The PDK used here is ASAP7 with modified .lib files: the timing, capacitance and power values were changed, while the .lef, .gds and wire RC files are unchanged. All results below are for the modified .lib, and differ from what the original PDK gives.

### src/rtl/elev_pkg.sv
// Shared definitions for the elevator request path and the elevator controller.
package elev_pkg;

    localparam int FLOORS       = 7;
    localparam int FLOOR_W      = 3;
    localparam int NF_W         = 4;
    localparam int NF_VALID_BIT = 3;

    // Floor 7 has no hall-up button and floor 1 has no hall-down button.
    localparam logic [FLOORS-1:0] UP_BTN_MASK = 7'b0111111;
    localparam logic [FLOORS-1:0] DN_BTN_MASK = 7'b1111110;

    typedef enum logic [1:0] {
        DIR_IDLE = 2'b00,
        DIR_UP   = 2'b01,
        DIR_DN   = 2'b10
    } dir_e;

    // Result of scanning a floor mask: lowest and highest set floor (1-based).
    typedef struct packed {
        logic               any;
        logic [FLOOR_W-1:0] lo;
        logic [FLOOR_W-1:0] hi;
    } pick_t;

    // Floors strictly above cur.
    function automatic logic [FLOORS-1:0] above_mask(input logic [FLOOR_W-1:0] cur);
        logic [FLOORS-1:0] m;
        for (int i = 0; i < FLOORS; i++) begin
            m[i] = (i >= int'(cur));
        end
        return m;
    endfunction

    // Floors strictly below cur.
    function automatic logic [FLOORS-1:0] below_mask(input logic [FLOOR_W-1:0] cur);
        logic [FLOORS-1:0] m;
        for (int i = 0; i < FLOORS; i++) begin
            m[i] = ((i + 1) < int'(cur));
        end
        return m;
    endfunction

    // Valid target word for floor f.
    function automatic logic [NF_W-1:0] target(input logic [FLOOR_W-1:0] f);
        logic [NF_W-1:0] t;
        t                  = '0;
        t[NF_VALID_BIT]    = 1'b1;
        t[FLOOR_W-1:0]     = f;
        return t;
    endfunction

endpackage

### src/rtl/floor_pick.sv
// Finds the lowest and highest requested floor in a 7-bit floor mask.
module floor_pick
    import elev_pkg::*;
(
    input  logic [FLOORS-1:0] mask,
    output pick_t             pick
);

    // Lowest set floor wins the downward scan, highest wins the upward scan.
    always_comb begin
        pick = '0;
        for (int i = FLOORS - 1; i >= 0; i--) begin
            if (mask[i]) pick.lo = FLOOR_W'(i + 1);
        end
        for (int i = 0; i < FLOORS; i++) begin
            if (mask[i]) pick.hi = FLOOR_W'(i + 1);
        end
        pick.any = |mask;
    end

endmodule

### src/rtl/call_registry.sv
// Call latches, lamps and SCAN target selection for the 7-floor elevator.
module call_registry #(
    parameter int FLOORS = elev_pkg::FLOORS
) (
    input  logic                        clk,
    input  logic                        reset,
    input  logic [FLOORS-1:0]           cab_btn,
    input  logic [FLOORS-1:0]           hall_up,
    input  logic [FLOORS-1:0]           hall_dn,
    input  logic [elev_pkg::FLOOR_W-1:0] floor_cur,
    input  logic [1:0]                  dir_cur,
    input  logic                        arrived,
    output logic [elev_pkg::NF_W-1:0]   new_floor,
    output logic [FLOORS-1:0]           cab_lamp,
    output logic [FLOORS-1:0]           up_lamp,
    output logic [FLOORS-1:0]           dn_lamp,
    output logic [1:0]                  sweep
);

    import elev_pkg::*;

    logic [FLOORS-1:0] cab_prev_q, cab_prev_d;
    logic [FLOORS-1:0] up_prev_q,  up_prev_d;
    logic [FLOORS-1:0] dn_prev_q,  dn_prev_d;
    logic [FLOORS-1:0] cab_q, cab_d;
    logic [FLOORS-1:0] up_q,  up_d;
    logic [FLOORS-1:0] dn_q,  dn_d;
    dir_e              sweep_q, sweep_d;
    logic [NF_W-1:0]   new_floor_q, new_floor_d;

    logic              cur_ok;
    logic [FLOORS-1:0] cur_onehot;
    logic [FLOORS-1:0] cab_clr, up_clr, dn_clr;
    logic [FLOORS-1:0] above, below;
    logic [FLOORS-1:0] req_all;
    logic [FLOOR_W-1:0] dist_up, dist_dn;

    pick_t cu_above, dn_above, cd_below, up_below, r_above, r_below;

    // Each scan only needs one end of its mask; the other end is collected here.
    logic [17:0] pick_unused;
    assign pick_unused = {cu_above.hi, dn_above.lo, cd_below.lo,
                          up_below.hi, r_above.hi, r_below.lo};

    // Button edge detection, arrival clears, and next latch values.
    always_comb begin
        cab_prev_d = cab_btn;
        up_prev_d  = hall_up;
        dn_prev_d  = hall_dn;

        cur_ok     = (floor_cur != '0);
        cur_onehot = '0;
        if (cur_ok) cur_onehot = FLOORS'(1) << (floor_cur - FLOOR_W'(1));

        cab_clr = '0;
        up_clr  = '0;
        dn_clr  = '0;
        if (arrived) begin
            cab_clr = cur_onehot;
            if ((dir_cur != DIR_DN) || (floor_cur == FLOOR_W'(1))) up_clr = cur_onehot;
            if ((dir_cur != DIR_UP) || (floor_cur == FLOOR_W'(7))) dn_clr = cur_onehot;
        end

        cab_d = (cab_q | (cab_btn & ~cab_prev_q)) & ~cab_clr;
        up_d  = (up_q  | (hall_up & ~up_prev_q))  & ~up_clr & UP_BTN_MASK;
        dn_d  = (dn_q  | (hall_dn & ~dn_prev_q))  & ~dn_clr & DN_BTN_MASK;
    end

    assign above   = above_mask(floor_cur);
    assign below   = below_mask(floor_cur);
    assign req_all = cab_q | up_q | dn_q;

    floor_pick u_cu_above (.mask((cab_q | up_q) & above), .pick(cu_above));
    floor_pick u_dn_above (.mask(dn_q & above),           .pick(dn_above));
    floor_pick u_cd_below (.mask((cab_q | dn_q) & below), .pick(cd_below));
    floor_pick u_up_below (.mask(up_q & below),           .pick(up_below));
    floor_pick u_r_above  (.mask(req_all & above),        .pick(r_above));
    floor_pick u_r_below  (.mask(req_all & below),        .pick(r_below));

    // SCAN policy: continue the current sweep, reverse, or settle to idle.
    always_comb begin
        sweep_d     = sweep_q;
        new_floor_d = new_floor_q;
        dist_up     = r_above.lo - floor_cur;
        dist_dn     = floor_cur - r_below.hi;
        if (cur_ok) begin
            case (sweep_q)
                DIR_UP: begin
                    if (cu_above.any)      new_floor_d = target(cu_above.lo);
                    else if (dn_above.any) new_floor_d = target(dn_above.hi);
                    else if (r_below.any)  sweep_d     = DIR_DN;
                    else                   sweep_d     = DIR_IDLE;
                end
                DIR_DN: begin
                    if (cd_below.any)      new_floor_d = target(cd_below.hi);
                    else if (up_below.any) new_floor_d = target(up_below.lo);
                    else if (r_above.any)  sweep_d     = DIR_UP;
                    else                   sweep_d     = DIR_IDLE;
                end
                default: begin
                    if ((req_all & cur_onehot) != '0) begin
                        new_floor_d = target(floor_cur);
                    end else if (r_above.any && (!r_below.any || (dist_up <= dist_dn))) begin
                        new_floor_d = target(r_above.lo);
                        sweep_d     = DIR_UP;
                    end else if (r_below.any) begin
                        new_floor_d = target(r_below.hi);
                        sweep_d     = DIR_DN;
                    end else begin
                        new_floor_d = '0;
                    end
                end
            endcase
        end
    end

    // Call latches and button edge registers.
    always_ff @(posedge clk or negedge reset) begin
        if (!reset) begin
            cab_prev_q <= '0;
            up_prev_q  <= '0;
            dn_prev_q  <= '0;
            cab_q      <= '0;
            up_q       <= '0;
            dn_q       <= '0;
        end else begin
            cab_prev_q <= cab_prev_d;
            up_prev_q  <= up_prev_d;
            dn_prev_q  <= dn_prev_d;
            cab_q      <= cab_d;
            up_q       <= up_d;
            dn_q       <= dn_d;
        end
    end

    // Sweep state and registered target.
    always_ff @(posedge clk or negedge reset) begin
        if (!reset) begin
            sweep_q     <= DIR_IDLE;
            new_floor_q <= '0;
        end else begin
            sweep_q     <= sweep_d;
            new_floor_q <= new_floor_d;
        end
    end

    assign new_floor = new_floor_q;
    assign cab_lamp  = cab_q;
    assign up_lamp   = up_q;
    assign dn_lamp   = dn_q;
    assign sweep     = sweep_q;

endmodule

### config.mk
export PLATFORM = asap7
export DESIGN_NAME = call_registry
export DESIGN_NICKNAME = d
export VERILOG_FILES = /design/src/rtl/elev_pkg.sv /design/src/rtl/floor_pick.sv /design/src/rtl/call_registry.sv
export SDC_FILE = /design/constraint.sdc
export NUM_CORES = 1
export LEC_CHECK = 0
export ABC_AREA = 0
export ABC_CLOCK_PERIOD_IN_PS = 330
export BC_NLDM_LIB_FILES = /design/modified/asap7sc7p5t_AO_RVT_FF_nldm_211120.lib /design/modified/asap7sc7p5t_INVBUF_RVT_FF_nldm_220122.lib /design/modified/asap7sc7p5t_OA_RVT_FF_nldm_211120.lib /design/modified/asap7sc7p5t_SIMPLE_RVT_FF_nldm_211120.lib /design/modified/asap7sc7p5t_SEQ_RVT_FF_nldm_220123.lib
export BUFFER_PORTS_ARGS = -buffer_cell BUFx2_ASAP7_75t_R
export CORE_UTILIZATION = 55
export CORNER = BC
export CTS_CLUSTER_SIZE = 14
export DETAILED_ROUTE_END_ITERATION = 10
export PLACE_DENSITY_LB_ADDON = 0.15
export SLEW_MARGIN = 40
export SYNTH_ARGS = -nofsm -noshare
export SYNTH_HDL_FRONTEND = slang
export SYNTH_SLANG_ARGS = --single-unit
export TNS_END_PERCENT = 50
### constraint.sdc
# times in ps, capacitances in fF
create_clock -name clk -period 330 [get_ports clk]
set_input_delay 66 -clock clk [delete_from_list [all_inputs] [get_ports clk]]
set_output_delay 66 -clock clk [all_outputs]
set_load 2 [all_outputs]
### asap7_excerpts/config.mk
# Some lines of asap7/config.mk
# A value set with ?= is a default, which the design's own settings replace.
export DONT_USE_CELLS          = *x1p*_ASAP7* *xp*_ASAP7*
export DONT_USE_CELLS          += SDF* ICG*
export MIN_ROUTING_LAYER       ?= M2
export MIN_CLK_ROUTING_LAYER   ?= M4
export MAX_ROUTING_LAYER       ?= M7
### asap7_excerpts/tech.lef
# Some lines of asap7/lef/asap7_tech_1x_201209.lef
LAYER M2
  TYPE ROUTING ;
  DIRECTION HORIZONTAL ;
  WIDTH 0.018 ;
  PITCH 0.045 0.036 ;
END M2
LAYER M3
  TYPE ROUTING ;
  DIRECTION VERTICAL ;
  PITCH 0.036 ;
  WIDTH 0.018 ;
END M3
LAYER M4
  TYPE ROUTING ;
  DIRECTION HORIZONTAL ;
  PITCH 0.048 ;
  WIDTH 0.024 ;
END M4
LAYER M5
  TYPE ROUTING ;
  DIRECTION VERTICAL ;
  PITCH 0.048 ;
  WIDTH 0.024 ;
END M5
LAYER M6
  TYPE ROUTING ;
  DIRECTION HORIZONTAL ;
  PITCH 0.064 ;
  WIDTH 0.032 ;
END M6
LAYER M7
  TYPE ROUTING ;
  DIRECTION VERTICAL ;
  PITCH 0.064 ;
  WIDTH 0.032 ;
  TYPE ROUTING ;
  DIRECTION VERTICAL ;
END M7
# Some lines of asap7/lef/asap7sc7p5t_28_R_1x_220121a.lef
SITE asap7sc7p5t
  CLASS CORE ;
  SIZE 0.054 BY 0.270 ;
END asap7sc7p5t
### asap7_excerpts/setRC.tcl
# Some lines of asap7/setRC.tcl
# kohm/um and fF/um, for estimates until the routed wires are extracted.
set_layer_rc -layer M2 -resistance 4.62311E-02 -capacitance 1.84542E-01
set_layer_rc -layer M3 -resistance 3.63251E-02 -capacitance 1.53955E-01
set_layer_rc -layer M4 -resistance 2.03083E-02 -capacitance 1.89434E-01
set_layer_rc -layer M5 -resistance 1.93005E-02 -capacitance 1.71593E-01
set_layer_rc -layer M6 -resistance 1.18619E-02 -capacitance 1.76146E-01
set_layer_rc -layer M7 -resistance 1.25311E-02 -capacitance 1.47030E-01
set_wire_rc -signal -resistance 3.23151E-02 -capacitance 1.73323E-01
set_wire_rc -clock -resistance 5.13971E-02 -capacitance 1.44549E-01
### asap7_excerpts/modified/cells.lib
/* modified .lib (not the original values) */
/* Excerpt of the modified library that the flow read. It holds, for a selection of cell families,
   the type with the most instances after synthesis (run 1). It also covers part of the worst setup
   path after synthesis (run 1). Some of that path's arcs have their delay table, with only the
   index points near the path's slews and loads. Of an arc's conditions, only those that set its
   delay on the path are kept. The other tables are samples, cut to their first index points. All
   files have the units and conditions of the first. Other cells, attributes and tables are omitted.
   */
/* /design/modified/asap7sc7p5t_AO_RVT_FF_nldm_211120.lib (modified) */
library (asap7sc7p5t_AO_RVT_FF_nldm_211120) {
  delay_model : table_lookup;
  capacitive_load_unit (1,ff);
  leakage_power_unit : "1pW";
  time_unit : "1ps";
  voltage_unit : "1V";
  input_threshold_pct_fall : 50;
  input_threshold_pct_rise : 50;
  nom_voltage : 0.77;
  output_threshold_pct_fall : 50;
  output_threshold_pct_rise : 50;
  slew_lower_threshold_pct_fall : 10;
  slew_lower_threshold_pct_rise : 10;
  slew_upper_threshold_pct_fall : 90;
  slew_upper_threshold_pct_rise : 90;
  lu_table_template (delay_template_7x7_x1) {
    variable_1 : input_net_transition;
    variable_2 : total_output_net_capacitance;
  }
  power_lut_template (power_template_7x7_x1) {
    variable_1 : input_transition_time;
    variable_2 : total_output_net_capacitance;
  }
  cell (AO21x1_ASAP7_75t_R) {
    area : 0.08748;
    leakage_power () {
      value : 110.72;
    }
    pin (Y) {
      direction : output;
      function : "(A1 * A2) + (B)";
      max_capacitance : 46.08;
      timing () {
        related_pin : "A2";
        timing_sense : positive_unate;
        timing_type : combinational;
        cell_rise (delay_template_7x7_x1) {
          index_1 ("10, 20");
          index_2 ("2.88, 5.76");
          values ( \
            "13.2735, 18.3564", \
            "14.7614, 19.8096" \
          );
        }
      }
      internal_power () {
        related_pin : "B";
        when : "(!A1 * !A2)";
        rise_power (power_template_7x7_x1) {
          index_1 ("5, 10, 20");
          index_2 ("0.72, 1.44, 2.88");
          values ( \
            "0.109615, 0.114772, 0.119244", \
            "0.104352, 0.108596, 0.113224", \
            "0.10127, 0.105117, 0.110005" \
          );
        }
      }
    }
    pin (A1) {
      direction : input;
      capacitance : 0.669609;
    }
    pin (A2) {
      direction : input;
      capacitance : 0.684907;
    }
    pin (B) {
      direction : input;
      capacitance : 0.68522;
    }
  }
}
/* /design/modified/asap7sc7p5t_INVBUF_RVT_FF_nldm_220122.lib (modified) */
library (asap7sc7p5t_INVBUF_RVT_FF_nldm_211120) {
  lu_table_template (delay_template_7x7_x1) {
    variable_1 : input_net_transition;
    variable_2 : total_output_net_capacitance;
  }
  cell (BUFx2_ASAP7_75t_R) {
    area : 0.0729;
    leakage_power () {
      value : 107.853;
    }
    pin (Y) {
      direction : output;
      function : "A";
      max_capacitance : 92.16;
    }
    pin (A) {
      direction : input;
      capacitance : 0.455863;
    }
  }
  cell (BUFx6f_ASAP7_75t_R) {
    area : 0.1458;
    pin (Y) {
      direction : output;
      function : "A";
      max_capacitance : 184.32;
      timing () {
        related_pin : "A";
        timing_sense : positive_unate;
        timing_type : combinational;
        cell_fall (delay_template_7x7_x1) {
          index_1 ("5, 10, 20");
          index_2 ("5.76, 11.52");
          values ( \
            "13.293, 16.0337", \
            "14.9841, 17.745", \
            "18.0847, 20.795" \
          );
        }
      }
    }
    pin (A) {
      direction : input;
      capacitance : 1.0532;
    }
  }
  cell (INVx1_ASAP7_75t_R) {
    area : 0.04374;
    leakage_power () {
      value : 41.7487;
    }
    pin (Y) {
      direction : output;
      function : "!A";
      max_capacitance : 46.08;
      timing () {
        related_pin : "A";
        timing_sense : negative_unate;
        timing_type : combinational;
        cell_rise (delay_template_7x7_x1) {
          index_1 ("5, 10, 20");
          index_2 ("0.72, 1.44, 2.88");
          values ( \
            "3.50068, 4.83177, 7.43825", \
            "4.49689, 5.96524, 8.55998", \
            "5.90671, 7.85713, 10.9305" \
          );
        }
      }
    }
    pin (A) {
      direction : input;
      capacitance : 0.731576;
    }
  }
}
/* /design/modified/asap7sc7p5t_OA_RVT_FF_nldm_211120.lib (modified) */
library (asap7sc7p5t_OA_RVT_FF_nldm_211120) {
  lu_table_template (delay_template_7x7_x1) {
    variable_1 : input_net_transition;
    variable_2 : total_output_net_capacitance;
  }
  cell (OA21x2_ASAP7_75t_R) {
    area : 0.10206;
    leakage_power () {
      value : 217.843;
    }
    pin (Y) {
      direction : output;
      function : "(A1 * B) + (A2 * B)";
      max_capacitance : 92.16;
    }
    pin (A1) {
      direction : input;
      capacitance : 0.525603;
    }
    pin (A2) {
      direction : input;
      capacitance : 0.551216;
    }
    pin (B) {
      direction : input;
      capacitance : 0.540873;
    }
  }
  cell (OA22x2_ASAP7_75t_R) {
    area : 0.1458;
    pin (Y) {
      direction : output;
      function : "(A1 * B1) + (A1 * B2) + (A2 * B1) + (A2 * B2)";
      max_capacitance : 92.16;
      timing () {
        related_pin : "B2";
        timing_sense : positive_unate;
        timing_type : combinational;
        when : "(A1 * !A2 * !B1)";
        cell_fall (delay_template_7x7_x1) {
          index_1 ("5, 10");
          index_2 ("2.88, 5.76");
          values ( \
            "14.4837, 17.4167", \
            "15.454, 18.3869" \
          );
        }
      }
    }
    pin (A1) {
      direction : input;
      capacitance : 0.519192;
    }
    pin (A2) {
      direction : input;
      capacitance : 0.552152;
    }
    pin (B1) {
      direction : input;
      capacitance : 0.478723;
    }
    pin (B2) {
      direction : input;
      capacitance : 0.525475;
    }
  }
}
/* /design/modified/asap7sc7p5t_SIMPLE_RVT_FF_nldm_211120.lib (modified) */
library (asap7sc7p5t_SIMPLE_RVT_FF_nldm_250407) {
  lu_table_template (delay_template_7x7) {
    variable_1 : input_net_transition;
    variable_2 : total_output_net_capacitance;
  }
  power_lut_template (power_template_7x7) {
    variable_1 : input_transition_time;
    variable_2 : total_output_net_capacitance;
  }
  cell (AND2x2_ASAP7_75t_R) {
    area : 0.08748;
    cell_leakage_power : 217.507;
    leakage_power () {
      value : 217.507;
    }
    pin (Y) {
      direction : output;
      function : "(A * B)";
      max_capacitance : 92.16;
    }
    pin (A) {
      direction : input;
      capacitance : 0.458077;
    }
    pin (B) {
      direction : input;
      capacitance : 0.467379;
    }
  }
  cell (AND3x1_ASAP7_75t_R) {
    area : 0.08748;
    pin (Y) {
      direction : output;
      function : "(A * B * C)";
      max_capacitance : 46.08;
      timing () {
        related_pin : "B";
        timing_sense : positive_unate;
        timing_type : combinational;
        cell_rise (delay_template_7x7) {
          index_1 ("5, 10, 20, 40");
          index_2 ("0.72, 1.44, 2.88");
          values ( \
            "16.6048, 19.1832, 23.5876", \
            "17.5414, 20.1124, 24.5212", \
            "19.3835, 21.9688, 26.3865", \
            "22.0567, 24.7118, 29.2304" \
          );
        }
      }
    }
    pin (A) {
      direction : input;
      capacitance : 0.529191;
    }
    pin (B) {
      direction : input;
      capacitance : 0.496082;
    }
    pin (C) {
      direction : input;
      capacitance : 0.522788;
    }
  }
  cell (FAx1_ASAP7_75t_R) {
    area : 0.20412;
    cell_leakage_power : 181.788;
    leakage_power () {
      value : 181.788;
    }
    pin (CON) {
      direction : output;
      function : "(!A * !B) + (!A * !CI) + (!B * !CI)";
      max_capacitance : 46.08;
    }
    pin (SN) {
      direction : output;
      function : "(A * B * !CI) + (A * !B * CI) + (!A * B * CI) + (!A * !B * !CI)";
      max_capacitance : 46.08;
      timing () {
        related_pin : "B";
        timing_sense : positive_unate;
        timing_type : combinational;
        when : "(!A * CI)";
        cell_fall (delay_template_7x7) {
          index_1 ("5, 10, 20");
          index_2 ("1.44, 2.88, 5.76");
          values ( \
            "24.2933, 36.6197, 60.9033", \
            "25.2403, 37.6157, 61.9449", \
            "27.273, 39.6847, 64.0521" \
          );
        }
      }
    }
    pin (A) {
      direction : input;
      capacitance : 1.61419;
    }
    pin (B) {
      direction : input;
      capacitance : 1.77116;
    }
    pin (CI) {
      direction : input;
      capacitance : 1.30452;
    }
  }
  cell (NAND2x1_ASAP7_75t_R) {
    area : 0.08748;
    cell_leakage_power : 153.348;
    leakage_power () {
      value : 153.348;
    }
    pin (Y) {
      direction : output;
      function : "(!A) + (!B)";
      max_capacitance : 46.08;
      timing () {
        related_pin : "A";
        timing_sense : negative_unate;
        timing_type : combinational;
        cell_rise (delay_template_7x7) {
          index_1 ("20, 40");
          index_2 ("0.72, 1.44, 2.88");
          values ( \
            "8.11424, 9.69599, 12.3842", \
            "10.885, 12.9179, 16.4206" \
          );
        }
      }
      internal_power () {
        related_pin : "B";
        rise_power (power_template_7x7) {
          index_1 ("5, 10, 20");
          index_2 ("0.72, 1.44");
          values ( \
            "0.225323, 0.246351", \
            "0.205508, 0.223752", \
            "0.198503, 0.209417" \
          );
        }
      }
    }
    pin (A) {
      direction : input;
      capacitance : 0.787655;
    }
    pin (B) {
      direction : input;
      capacitance : 0.788801;
    }
  }
  cell (NOR2x1_ASAP7_75t_R) {
    area : 0.08748;
    cell_leakage_power : 66.5157;
    leakage_power () {
      value : 66.5157;
    }
    pin (Y) {
      direction : output;
      function : "(!A * !B)";
      max_capacitance : 46.08;
      timing () {
        related_pin : "A";
        timing_sense : negative_unate;
        timing_type : combinational;
        cell_rise (delay_template_7x7) {
          index_1 ("5, 10, 20");
          index_2 ("0.72, 1.44, 2.88");
          values ( \
            "7.41358, 9.47765, 13.5147", \
            "8.74522, 10.8752, 14.9324", \
            "10.4608, 13.0003, 17.5085" \
          );
        }
      }
    }
    pin (A) {
      direction : input;
      capacitance : 1.06765;
    }
    pin (B) {
      direction : input;
      capacitance : 1.08211;
    }
  }
  cell (OR3x1_ASAP7_75t_R) {
    area : 0.08748;
    cell_leakage_power : 112.85;
    leakage_power () {
      value : 112.85;
    }
    pin (Y) {
      direction : output;
      function : "(A) + (B) + (C)";
      max_capacitance : 46.08;
      timing () {
        related_pin : "C";
        timing_sense : positive_unate;
        timing_type : combinational;
        cell_fall (delay_template_7x7) {
          index_1 ("5, 10, 20");
          index_2 ("0.72, 1.44");
          values ( \
            "15.996, 18.0753", \
            "16.7123, 18.7909", \
            "18.0915, 20.1605" \
          );
        }
      }
    }
    pin (A) {
      direction : input;
      capacitance : 0.653695;
    }
    pin (B) {
      direction : input;
      capacitance : 0.613187;
    }
    pin (C) {
      direction : input;
      capacitance : 0.646268;
    }
  }
  cell (TIEHIx1_ASAP7_75t_R) {
    area : 0.04374;
    cell_leakage_power : 1.38375;
    leakage_power () {
      value : 1.38375;
    }
    pin (H) {
      direction : output;
      function : "1";
    }
  }
  cell (XNOR2x2_ASAP7_75t_R) {
    area : 0.16038;
    cell_leakage_power : 359.67;
    leakage_power () {
      value : 359.67;
    }
    pin (Y) {
      direction : output;
      function : "(A * B) + (!A * !B)";
      max_capacitance : 92.16;
      timing () {
        related_pin : "A";
        timing_sense : non_unate;
        timing_type : combinational;
        cell_rise (delay_template_7x7) {
          index_1 ("5, 10");
          index_2 ("1.44, 2.88, 5.76");
          values ( \
            "12.2338, 13.5716, 15.9734", \
            "12.9155, 14.2565, 16.6558" \
          );
        }
      }
    }
    pin (A) {
      direction : input;
      capacitance : 0.941549;
    }
    pin (B) {
      direction : input;
      capacitance : 0.882476;
    }
  }
}
/* /design/modified/asap7sc7p5t_SEQ_RVT_FF_nldm_220123.lib (modified) */
library (asap7sc7p5t_SEQ_RVT_FF_nldm_220123) {
  lu_table_template (delay_template_7x7) {
    variable_1 : input_net_transition;
    variable_2 : total_output_net_capacitance;
  }
  power_lut_template (passive_power_template_7x1) {
    variable_1 : input_transition_time;
  }
  cell (DFFASRHQNx1_ASAP7_75t_R) {
    area : 0.37908;
    leakage_power () {
      value : 352.741;
    }
    pin (QN) {
      direction : output;
      function : "IQN";
      max_capacitance : 46.08;
      timing () {
        related_pin : "CLK";
        timing_sense : non_unate;
        timing_type : rising_edge;
        cell_rise (delay_template_7x7) {
          index_1 ("5, 10");
          index_2 ("0.72, 1.44");
          values ( \
            "32.5106, 35.6187", \
            "33.8439, 36.9609" \
          );
        }
      }
    }
    pin (CLK) {
      direction : input;
      capacitance : 0.472963;
      internal_power () {
        when : "(!D * !RESETN * !SETN * !QN)";
        rise_power (passive_power_template_7x1) {
          index_1 ("5, 10, 20");
          values ( \
            "0.331155, 0.326363, 0.321722" \
          );
        }
      }
    }
    pin (D) {
      direction : input;
      capacitance : 0.586023;
    }
    pin (RESETN) {
      direction : input;
      capacitance : 0.754734;
    }
    pin (SETN) {
      direction : input;
      capacitance : 1.09459;
    }
    ff (IQN,IQNN) {
      clear : "!SETN";
      clocked_on : "CLK";
      next_state : "!D";
      preset : "!RESETN";
    }
  }
}
The following results are with the modified .lib, not the original.
======== The excerpt's cells in the synthesized netlist (run 1) ========
cells by type
  cell              number  area (sq um)
  DFFASRHQNx1       44      16.680
  AO21x1            42      3.674
  INVx1             38      1.662
  NAND2x1           31      2.712
  AND2x2            21      1.837
  OA21x2            17      1.735
  AND3x1            15      1.312
  OR3x1             13      1.137
  NOR2x1            9       0.787
  BUFx2             6       0.437
  OA22x2            3       0.437
  FAx1              2       0.408
  BUFx6f            2       0.292
  XNOR2x2           1       0.160
  TIEHIx1           1       0.044
  other types (32)  75      10.439
  all cells         320     43.755

======== Worst setup path after synthesis (run 1), arc by arc ========
No wires, ideal clock.
launch
  kind .................................... in2reg
  arrival at the input port ............... 66.0 ps
arcs
  cell     arc      transitions   input slew (ps)  fanout  load capacitance (fF)  cell delay (ps)
  BUFx6f   A -> Y   fall -> fall  0.0              7       8.55                   12.9
  OA21x2   A2 -> Y  fall -> fall  10.6             6       3.88                   15.2
  OA22x2   B2 -> Y  fall -> fall  9.6              5       3.65                   16.2
  AND3x1   C -> Y   fall -> fall  9.6              1       0.65                   12.6
  OR3x1    C -> Y   fall -> fall  5.8              1       0.47                   15.4
  AND2x2   B -> Y   fall -> fall  5.9              2       2.53                   15.8
  FAx1     B -> SN  fall -> fall  9.9              3       2.49                   34.2
  NAND2x1  A -> Y   fall -> rise  30.0             1       0.51                   9.0
  AND4x1   D -> Y   rise -> rise  9.1              1       0.51                   21.0
  OR5x1    B -> Y   rise -> rise  9.1              4       2.88                   16.7
  AO21x1   A2 -> Y  rise -> rise  16.6             6       4.54                   17.2
  AND3x1   B -> Y   rise -> rise  19.6             1       0.81                   19.7
  OA31x2   A1 -> Y  rise -> rise  9.8              1       0.59                   14.0
end of the path
  arrival time ............................ 285.8 ps
  required time ........................... 317.2 ps
  setup slack ............................. 31.4 ps

The following results are with the modified .lib, not the original.
==> metrics.txt, run 1 <==
Required @ worst endpoint 359 ps; RR Endpoint new_floor[1]; Clk Tree Root Cell BUFx2; row cnt 32; final wirelength 926 um; WS Path Type flip-flop to flip-flop; Post-Syn Area 43.76 um^2; Clock Latency Late Sink 40 ps; M3 WL 486 um; Ys Warns 1; share of cells above drive strength 1 0.3200; Die Ht 10.92 um; top_reg_cell synth DFFASRHQNx1; Tmin final 292.5 ps; CP Max Fanout 7; Num CTS Buffers 5; pin count of the biggest net entering global routing 45; Layout Nets 455; clk_skew 3.364 ps; post-DP HPWL 743.2 um; CTS tree done; post-synth cell types 47; CP peak stage delay 53 ps; final antenna-violating net count 0; Final Hold Fails 0; Setup TNS 0 ps; Compound-Gate Fraction of Synth Area 0.2749; Hold Path End dn_prev_q[4]; critical-path cell list AND3x1, OA22x2, AND3x1, OR3x1, AND2x2, FAx1, NAND2x1, AND4x1, OR5x1, AO21x1, AND3x1, OA31x2; Least-Margin Pin Slew 136.4 ps; XOR/XNOR Fraction of Synth Area 0.007331; grt total ovfl 0; Residual DRC 0; Seq/Total Area, Yosys 0.3812; Fin Hold WS 23.64 ps; status completed; count leader, synth DFFASRHQNx1; PD cells 11280 nW/um^2; Post-Syn Area per Cell 0.1367 um^2; Setup WS pre-CTS 7.332 ps; Placed Area 51.38 um^2; H-tree levels 2; die area 119.2 um^2; utilization after layout 0.6801; normalized max-slew margin 0.5737; Synth area leader DFFASRHQNx1; Setup Buffers After CTS 0; post-synthesis adder-cell area fraction 0.009330; Slowest-stage cell, CP DFFASRHQNx1; hold path cells 1; final instance area 52.04 um^2; Setup crit start kind flip-flop; Syn-to-layout area delta 18.93%; number of diodes 0; Fmax achieved 3419 MHz; worst-case clock buffer depth 2; DR vias 3468; r2r worst-path depth 12; drt pass-1 iters 3; beginning of the worst hold path hall_dn[4]; Worst Setup End Kind flip-flop; reg2reg start dn_lamp[4]; PnR worst setup slack 37.54 ps; Buffers on Ports 51; Slew Viols, Final 0; chip width 10.92 um; MaxCap Viol Count 0; Crit path max-delay family simple AND/OR/NAND/NOR gates; vias per cell 7.092; Placer Congestion 0.5937; number of global-route vias before repair 3243; final period utilization 0.8862; peak supply drop 0.002540 V; gr usage total 0.09670; WP buf/inv 0; clk sink count 44; Area contributors post-synth DFFASRHQNx1 (38%), AO21x1 (8.4%), NAND2x1 (6.2%); crit path DAT 322 ps; initial core utilization 0.5718; M2 WL 303 um; Post-Synthesis Cells 320; Routed wire per std cell 1.894 um; share of the synthesized area in the top cell type 0.3812; flop-to-flop setup slack 38 ps; Static Leak 0.04606 uW; hold buffers post-CTS 0; global-route wire length before repair 1.514 mm; Critical Path Most Common Cell AND3x1; # resized after CTS 0; FF+latch count, synth 44; simple-gate share of the synthesized area 0.2579; io pins 56; Detailed Route Iter0 Violations 65; Worst-path clk slew 30 ps; Synth top cells by count DFFASRHQNx1 (44), AO21x1 (42), INVx1 (38), NAND2x1 (31), AND2x2 (21); Final setup viols 0; main combinational cell family by area after synthesis compound AO/OA/AOI/OAI gates; Synth async-reset ratio 1.000; core area 76.52 um^2; DR WL M4 102 um; RSZ-0062 raised after global routing false; worst hold path type primary input to flip-flop
[cell families after synthesis]
| group | after synthesis |
|---|---|
| adders and majority gates | 2 |
| DFF | 44 |
| xor gates and xnor gates | 2 |
| AOI/OAI and AO/OA | 106 |
| other | 2 |
| buffers and inverters | 50 |
| and+or+nand+nor | 114 |
[layer usage]
layer,GRT usage,share of wire,up-vias
M5,0.02847,0.036,0
M7,0,0,-
M3,0.2081,0.52,251
M6,0,0,0
M4,0.02374,0.11,38
M2,0.2091,0.33,1884
M1,-,-,1295
[placed cells by master (no fill, tap or decap), drive strengths merged, types with 2 or more instances in the layout]
| master | netlist | layout |
|---|---|---|
| OA211 | 6 | 6 |
| NOR3 | 2 | 2 |
| OR3 | 13 | 13 |
| AOI21 | 4 | 4 |
| DFFASRHQN | 44 | 44 |
| OR2 | 3 | 3 |
| INV | 38 | 39 |
| BUF | 12 | 72 |
| NAND3 | 6 | 6 |
| TIEHI | 1 | 44 |
| OA21 | 17 | 17 |
| AND2 | 21 | 21 |
| TIELO | 1 | 2 |
| OR4 | 7 | 7 |
| AO22 | 4 | 4 |
| FA | 2 | 2 |
| AO32 | 10 | 10 |
| NAND2 | 31 | 31 |
| AND5 | 2 | 2 |
| AOI211 | 3 | 3 |
| AOI221 | 2 | 2 |
| AOI22 | 2 | 2 |
| OAI21 | 3 | 3 |
| OA22 | 3 | 3 |
| AND4 | 2 | 2 |
| AO21 | 42 | 42 |
| AND3 | 16 | 16 |
| AO221 | 5 | 5 |
| NOR2 | 10 | 10 |
[state kept, by name, summed over array words and instances (netlist names)]
| register | cells |
|---|---|
| new_floor | 4 |
| up_prev_q | 6 |
| cab_prev_q | 7 |
| dn_prev_q | 6 |
| sweep | 2 |
| dn_lamp | 6 |
| up_lamp | 6 |
| cab_lamp | 7 |
[worst reg2reg max path: stages, from the launching register on]
cell,delay [ps]
DFFASRHQNx1,53
AND3x1,29
OA22x2,17
AND3x1,18
OR3x1,9
AND2x2,17
FAx1,38
NAND2x1,11
AND4x1,22
OR5x1,15
AO21x1,18
AND3x1,21
OA31x2,14
[power by group]
group	internal [uW]	leakage [uW]	switching (uW)	total, uW
Combinational	119	0.0355	148	267
Clock	25.4	0.000542	65.0	90.4
Sequential	205	0.00998	24.3	229
[worst max-delay path by stage]
stage                        end  cells after the start  slack [ps]         start
floorplan           new_floor[1]                     13          31  floor_cur[0]
global placement    new_floor[1]                     14           8  floor_cur[2]
detailed placement  new_floor[1]                     14           7  floor_cur[2]
CTS                 new_floor[1]                     12          43    dn_lamp[4]
global route        new_floor[1]                     12          30    dn_lamp[4]
finish              new_floor[1]                     12          38    dn_lamp[4]
[through the flow]
step	std cells	total power, uW
2_1_floorplan	364	447.7
3_3_place_gp	481	498.0
3_5_place_dp	481	501.1
4_1_cts	489	587.6
5_1_grt	489	606.9
6_report	489	586.8
[area by class of cell]
cell class                 instances  area [um^2]
clock buffer                       7       0.5686
clock inverter                     1      0.08748
fill                             420        24.48
inverter                          38        1.662
multi-input combinational        224        24.04
sequential                        44        16.68
tap                               64        1.866
tie                               46        2.012
timing repair buffer              65        5.118
No activity file was read; power rests on OpenSTA's default activity.
==> run 2: changes to the inputs <==
--- a/config.mk
+++ b/config.mk
@@ -5,7 +5,7 @@
 export SDC_FILE = /design/constraint.sdc
 export NUM_CORES = 1
 export LEC_CHECK = 0
-export ABC_AREA = 0
+export ABC_AREA = 1
 export ABC_CLOCK_PERIOD_IN_PS = 330
 export BC_NLDM_LIB_FILES = /design/modified/asap7sc7p5t_AO_RVT_FF_nldm_211120.lib /design/modified/asap7sc7p5t_INVBUF_RVT_FF_nldm_220122.lib /design/modified/asap7sc7p5t_OA_RVT_FF_nldm_211120.lib /design/modified/asap7sc7p5t_SIMPLE_RVT_FF_nldm_211120.lib /design/modified/asap7sc7p5t_SEQ_RVT_FF_nldm_220123.lib
 export BUFFER_PORTS_ARGS = -buffer_cell BUFx2_ASAP7_75t_R
The following results are with the modified .lib, not the original.
==> run 2 against run 1 <==
Compared with the run above:
- maximum frequency up 16%
- clock-buffer cell count unchanged
- setup slack better by 40 ps
- cell count up 12%
- sequential share of layout area down 1.6 points
- clock power up 27%
- sequential power down 2%
- critical path type is now primary input to flip-flop
- largest cell class unchanged
- largest power group unchanged
==> metrics.txt, run 2 <==
Required @ worst endpoint 358 ps (about the same); final period utilization 0.7637 (-0.1226); post-DP HPWL 731.9 um (-1.5%); reg2reg start dn_lamp[5]; RR Endpoint new_floor[2]; # resized after CTS 0 (unchanged); Area contributors post-synth DFFASRHQNx1 (35%), NAND2x1 (14%), OAI21x1 (8.9%); Placed Area 53.76 um^2 (+4.6%); MaxCap Viol Count 0 (unchanged); io pins 56 (unchanged); Post-Syn Area per Cell 0.1218 um^2 (-11%); Synth area leader DFFASRHQNx1; pin count of the biggest net entering global routing 45 (unchanged); global-route wire length before repair 1.483 mm (-2.0%); top_reg_cell synth DFFASRHQNx1; Seq/Total Area, Yosys 0.3548 (-0.02637); drt pass-1 iters 2 (-1); Buffers on Ports 51 (unchanged); Routed wire per std cell 1.630 um (-14%); Final setup viols 0 (unchanged); status completed; Least-Margin Pin Slew 136.8 ps (+0.3949 ps); RSZ-0062 raised after global routing false; worst hold path type primary input to flip-flop; Layout Nets 513 (+13%); initial core utilization 0.5747 (+0.002846); number of diodes 0 (unchanged); PD cells 11370 nW/um^2 (+0.82%); Final Hold Fails 0 (unchanged); Tmin final 252.0 ps (-40.45 ps); Ys Warns 1 (unchanged); share of cells above drive strength 1 0.2054 (-0.1146); worst-case clock buffer depth 2 (unchanged); Setup crit start kind primary input; Setup Buffers After CTS 0 (unchanged); row cnt 33 (+3.1%); crit path DAT 280 ps (-42 ps); Setup WS pre-CTS 41.14 ps (+33.81 ps); number of global-route vias before repair 3410 (+5.1%); clk sink count 44 (unchanged); leading cell types in the layout, fill and taps excluded INVx1 (90), NAND2x1 (77), BUFx2 (56), DFFASRHQNx1 (44), TIEHIx1 (44); Hold Path End cab_prev_q[2]; final antenna-violating net count 0 (unchanged); Post-Synthesis Cells 386 (+21%); chip width 11.24 um (+3.0%); vias per cell 6.137 (-13%); Static Leak 0.04849 uW (+5.3%); core area 81.79 um^2 (+6.9%); Setup TNS 0 ps (unchanged); r2r worst-path depth 16 (+4); die area 126.4 um^2 (+6.0%); Clk Tree Root Cell BUFx2; CTS tree done; DR vias 3363 (-3.0%); hold buffers post-CTS 0 (unchanged); PnR worst setup slack 77.99 ps (+40.45 ps); Synth top cells by count INVx1 (90), NAND2x1 (77), DFFASRHQNx1 (44), OAI21x1 (36), AO21x1 (35); beginning of the worst hold path cab_btn[2]; share of the synthesized area in the top cell type 0.3548 (-0.02637); WS Path Type primary input to flip-flop; post-synth cell types 32 (-32%); grt total ovfl 0 (unchanged); final wirelength 893 um (-3.6%); normalized max-slew margin 0.5724 (-0.001234); CP Max Fanout 15 (+8); flop-to-flop setup slack 105 ps (+68 ps); hold path cells 1 (unchanged); Num CTS Buffers 5 (unchanged); Syn-to-layout area delta 16.50%; count leader, synth INVx1; clk_skew 3.369 ps (+0.004340 ps); Detailed Route Iter0 Violations 22 (-66%); Slew Viols, Final 0 (unchanged); Placer Congestion 0.5695 (-4.1%); Die Ht 11.24 um (+3.0%); Worst Setup End Kind flip-flop; H-tree levels 2 (unchanged); FF+latch count, synth 44 (unchanged); gr usage total 0.09126 (-0.005444); peak supply drop 0.003833 V (+51%); commonest non-fill, non-tap cell in the layout INVx1; Clock Latency Late Sink 39 ps (about the same); Fmax achieved 3968 MHz (+16%); Synth async-reset ratio 1.000 (unchanged); Residual DRC 0 (unchanged); utilization after layout 0.6695 (-0.01055); Worst-path clk slew 30 ps (about the same); final instance area 54.76 um^2 (+5.2%); Post-Syn Area 47.01 um^2 (+7.4%)
[run 2: how the worst max path moves through the flow]
stage	from	endpoint	slack (ps)	depth (start not counted)
global placement	floor_cur[2]	new_floor[2]	43	17
CTS	floor_cur[2]	new_floor[2]	82	17
floorplan	floor_cur[2]	new_floor[2]	80	17
detailed placement	floor_cur[2]	new_floor[2]	41	17
global route	floor_cur[2]	new_floor[2]	74	17
finish	floor_cur[2]	new_floor[2]	78	17
[run 2: logic make-up after synthesis]
| family | Yosys count | share of synthesized area |
|---|---|---|
| other | 2 | 0.001861 |
| and+or+nand+nor | 124 | 0.2726 |
| AOI/OAI and AO/OA | 103 | 0.2336 |
| DFF | 44 | 0.3548 |
| adders and majority gates | 2 | 0.008685 |
| xor gates and xnor gates | 2 | 0.006824 |
| buffers and inverters | 109 | 0.1216 |
[run 2: worst max-delay path, cell delays in order]
cell and delay [ps]:
BUFx2 29, INVx2 19, OAI21x1 11, AO21x1 13, NAND2x1 9, NOR2x1 10, AO21x1 13, INVx1 7
FAx1 28, NOR2x1 17, AOI21x1 8, OAI21x1 8, NAND2x2 10, INVx1 7, OAI21x1 6, OAI21x1 5
AOI21x1 5
[run 2: where the power goes]
part / switching [uW] / total (uW) / internal [uW]
Clock: 63.6 / 115 / 51.0
Sequential: 20.0 / 225 / 205
Combinational: 181 / 283 / 102
Total: 265 / 623 / 357
[run 2: cell type report]
cell class,count,area [um^2]
fillers,507,27.03
multi-input cells,231,24.52
flip-flops and latches,44,16.68
inverters,101,4.724
repair buffers,53,3.893
tie cells,46,2.012
well taps,66,1.925
clock buffers,7,1.006
[run 2: through the flow]
step                      instances  hold slack [ps]  power, uW
after floorplan                 430            34.37      464.6
after global placement          541            35.51      510.8
after detailed placement        541            35.49      514.3
after CTS                       548            24.19      626.1
after global routing            548            21.10      649.6
final                           548            24.58      622.6
[run 2: per-layer routing]
| metal | up-vias | wire [um] | track usage | part of all wire |
|---|---|---|---|---|
| M7 | - | 0 | 0 | 0 |
| M6 | 0 | 0 | 0 | 0 |
| M5 | 0 | 35 | 0.02714 | 0.039 |
| M4 | 36 | 83 | 0.02421 | 0.093 |
| M3 | 192 | 465 | 0.2003 | 0.52 |
| M2 | 1797 | 308 | 0.1906 | 0.34 |
| M1 | 1338 | - | - | - |
==> run 3: changes to the inputs <==
--- a/config.mk
+++ b/config.mk
@@ -6,10 +6,10 @@
 export NUM_CORES = 1
 export LEC_CHECK = 0
 export ABC_AREA = 1
-export ABC_CLOCK_PERIOD_IN_PS = 330
+export ABC_CLOCK_PERIOD_IN_PS = 210
 export BC_NLDM_LIB_FILES = /design/modified/asap7sc7p5t_AO_RVT_FF_nldm_211120.lib /design/modified/asap7sc7p5t_INVBUF_RVT_FF_nldm_220122.lib /design/modified/asap7sc7p5t_OA_RVT_FF_nldm_211120.lib /design/modified/asap7sc7p5t_SIMPLE_RVT_FF_nldm_211120.lib /design/modified/asap7sc7p5t_SEQ_RVT_FF_nldm_220123.lib
 export BUFFER_PORTS_ARGS = -buffer_cell BUFx2_ASAP7_75t_R
-export CORE_UTILIZATION = 55
+export CORE_UTILIZATION = 52
 export CORNER = BC
 export CTS_CLUSTER_SIZE = 14
 export DETAILED_ROUTE_END_ITERATION = 10
==> constraint.sdc (replaced) <==
# times in ps, capacitances in fF
create_clock -name clk -period 210 [get_ports clk]
set_input_delay 42 -clock clk [delete_from_list [all_inputs] [get_ports clk]]
set_output_delay 42 -clock clk [all_outputs]
set_load 2 [all_outputs]
The following results are with the modified .lib, not the original.
==> run 3 against run 2 <==
Compared with the run above:
- clock power is 22% higher
- setup slack got worse by 76 ps
- first-iteration DRC count is 100% higher
- worst hold slack worse by 13 ps
- non-clock buffer count is 104 higher
- highest routed layer unchanged
==> metrics.txt, run 3 (same netlist as run 2, synthesis figures left out) <==
Placer Congestion 0.5467 (-4.0%); drt pass-1 iters 3 (+1); Routed wire per std cell 1.490 um (-8.6%); io pins 56 (unchanged); Fmax achieved 4808 MHz; Setup TNS 0 ps (unchanged); Static Leak 0.05758 uW (+19%); pin count of the biggest net entering global routing 45 (unchanged); utilization after layout 0.7301 (+0.06056); die area 132.4 um^2 (+4.7%); clk sink count 44 (unchanged); power after layout 994.7 uW (+60%); DR vias 3829 (+14%); Setup WS pre-CTS -32.59 ps (-73.73 ps); worst hold path type primary input to flip-flop; Residual DRC 0 (unchanged); final antenna-violating net count 0 (unchanged); CP Max Fanout 6 (-9); commonest non-fill, non-tap cell in the layout INVx1; Final Hold Fails 0 (unchanged); M3 WL 520 um (+12%); PD cells 15710 nW/um^2 (+38%); initial core utilization 0.5418 (-0.03284); Slew Viols, Final 0 (unchanged); Slowest-stage cell, CP DFFASRHQNx1; PnR worst setup slack 2.029 ps (-75.96 ps); Tmin final 208.0 ps; core area 86.75 um^2 (+6.1%); normalized max-slew margin 0.5585 (-0.01392); grt total ovfl 0 (unchanged); Syn-to-layout area delta 34.74%; MaxCap Viol Count 0 (unchanged); clk_skew 3.716 ps (+0.3475 ps); number of global-route vias before repair 3673 (+7.7%); Worst Setup End Kind flip-flop; H-tree levels 2 (unchanged); M2 WL 339 um (+10%); Least-Margin Pin Slew 141.3 ps (+4.456 ps); crit path DAT 236 ps (-44 ps); Critical Path Most Common Cell OAI21x1; gr usage total 0.09164 (+0.0003856); Buffers on Ports 51 (unchanged); peak supply drop 0.005893 V (+54%); Detailed Route Iter0 Violations 45 (+100%); Required @ worst endpoint 238 ps (-119 ps); Layout Nets 617 (+20%); global-route wire length before repair 1.609 mm (+8.5%); worst-case clock buffer depth 2 (unchanged); status completed; CTS tree done; DR WL M4 82 um (-1.2%); Die Ht 11.51 um (+2.3%); RSZ-0062 raised after global routing true; chip width 11.51 um (+2.3%); critical-path cell list NAND2x1, OAI21x1, NAND2x2, INVx2, OR3x1, AO21x1, INVx1, FAx1, NOR2x1, AOI21x1, OAI21x1, NAND2x2, INVx2, OAI21x1, OAI21x1, AOI21x1; Final setup viols 0 (unchanged); Num CTS Buffers 5 (unchanged); Worst-path clk slew 32 ps (+2 ps); Setup crit start kind flip-flop; CP peak stage delay 45 ps (+16 ps); final wirelength 976 um (+9.3%); leading cell types in the layout, fill and taps excluded INVx1 (89), BUFx3 (86), NAND2x1 (77), BUFx2 (75); share of cells above drive strength 1 0.3492 (+0.1438); # resized after CTS 0 (unchanged); number of diodes 0 (unchanged); Clk Tree Root Cell BUFx2; vias per cell 5.846 (-4.7%); Fin Hold WS 11.50 ps (-13.08 ps); Clock Latency Late Sink 40 ps (about the same); WS Path Type flip-flop to flip-flop; row cnt 34 (+3.0%); final period utilization 0.9903; post-DP HPWL 828.6 um (+13%)
[run 3: cell count changes in the layout (fill, tap and decap cells not counted), sizes merged]
cell  previous run  this run
BUF             60       163
INV            101       103
[run 3: metal layers]
| metal | vias up | global-route usage | part of all wire |
|---|---|---|---|
| M1 | 1547 | - | - |
| M2 | 2064 | 0.1945 | 0.35 |
| M3 | 185 | 0.2014 | 0.53 |
| M4 | 33 | 0.02570 | 0.084 |
| M5 | 0 | 0.02257 | 0.034 |
| M6 | 0 | 0 | 0 |
| M7 | - | 0 | 0 |
[run 3: path summary, 6_finish.rpt]
check | from | to | slack (ps) | depth (start not counted)
min reg2reg | up_prev_q[1] | up_lamp[1] | 37 | 3
max reg2reg | cab_lamp[6] | new_floor[2] | 2 | 16
max | cab_lamp[6] | new_floor[2] | 2 | 16
max in group asynchronous | reset | new_floor[2] | 152 | 1
min | cab_btn[5] | cab_prev_q[5] | 11 | 2
min in group asynchronous | reset | cab_prev_q[5] | 23 | 1
[run 3: per-stage QoR]
stage	cells	instance area (um^2)
after floorplan	430	49.06
after global placement	624	60.97
after detailed placement	624	60.97
after CTS	640	62.18
after global routing	655	63.34
final	655	63.34
[run 3: area by class of cell]
cell class                      count  area (um^2)
Timing Repair Buffer              157        12.77
Clock inverter                      2       0.1604
Fill cell                         483        23.42
Inverter                          101        4.739
Tap cell                           68        1.983
Clock buffer                        6       0.4666
Multi-Input combinational cell    231        24.52
Sequential cell                    44        16.68
Tie cell                           46        2.012
[run 3: critical path, delay by kind of cell, from the launching register on]
kind,cells,cell delay [ps]
flip-flops,1,45
adder cells (fa/ha/maj),1,29
AND/OR/NAND/NOR,5,56
buffers and inverters,3,14
AO/OA/AOI/OAI,7,52
[run 3: where the power goes]
group          leakage, uW  internal, uW  total, uW  switching [uW]
sequential         0.00997           321        348            26.6
clock             0.000510          34.5        140             105
combinational       0.0471           203        507             303
total               0.0576           559        995             435
[run 3: what timing repair did]
action,4_1_cts,5_1_grt
hold buffers,8,11
setup endpoints to repair,1,5
pin swaps,1,6
endpoints found under the hold margin,8,11
setup buffers,0,4
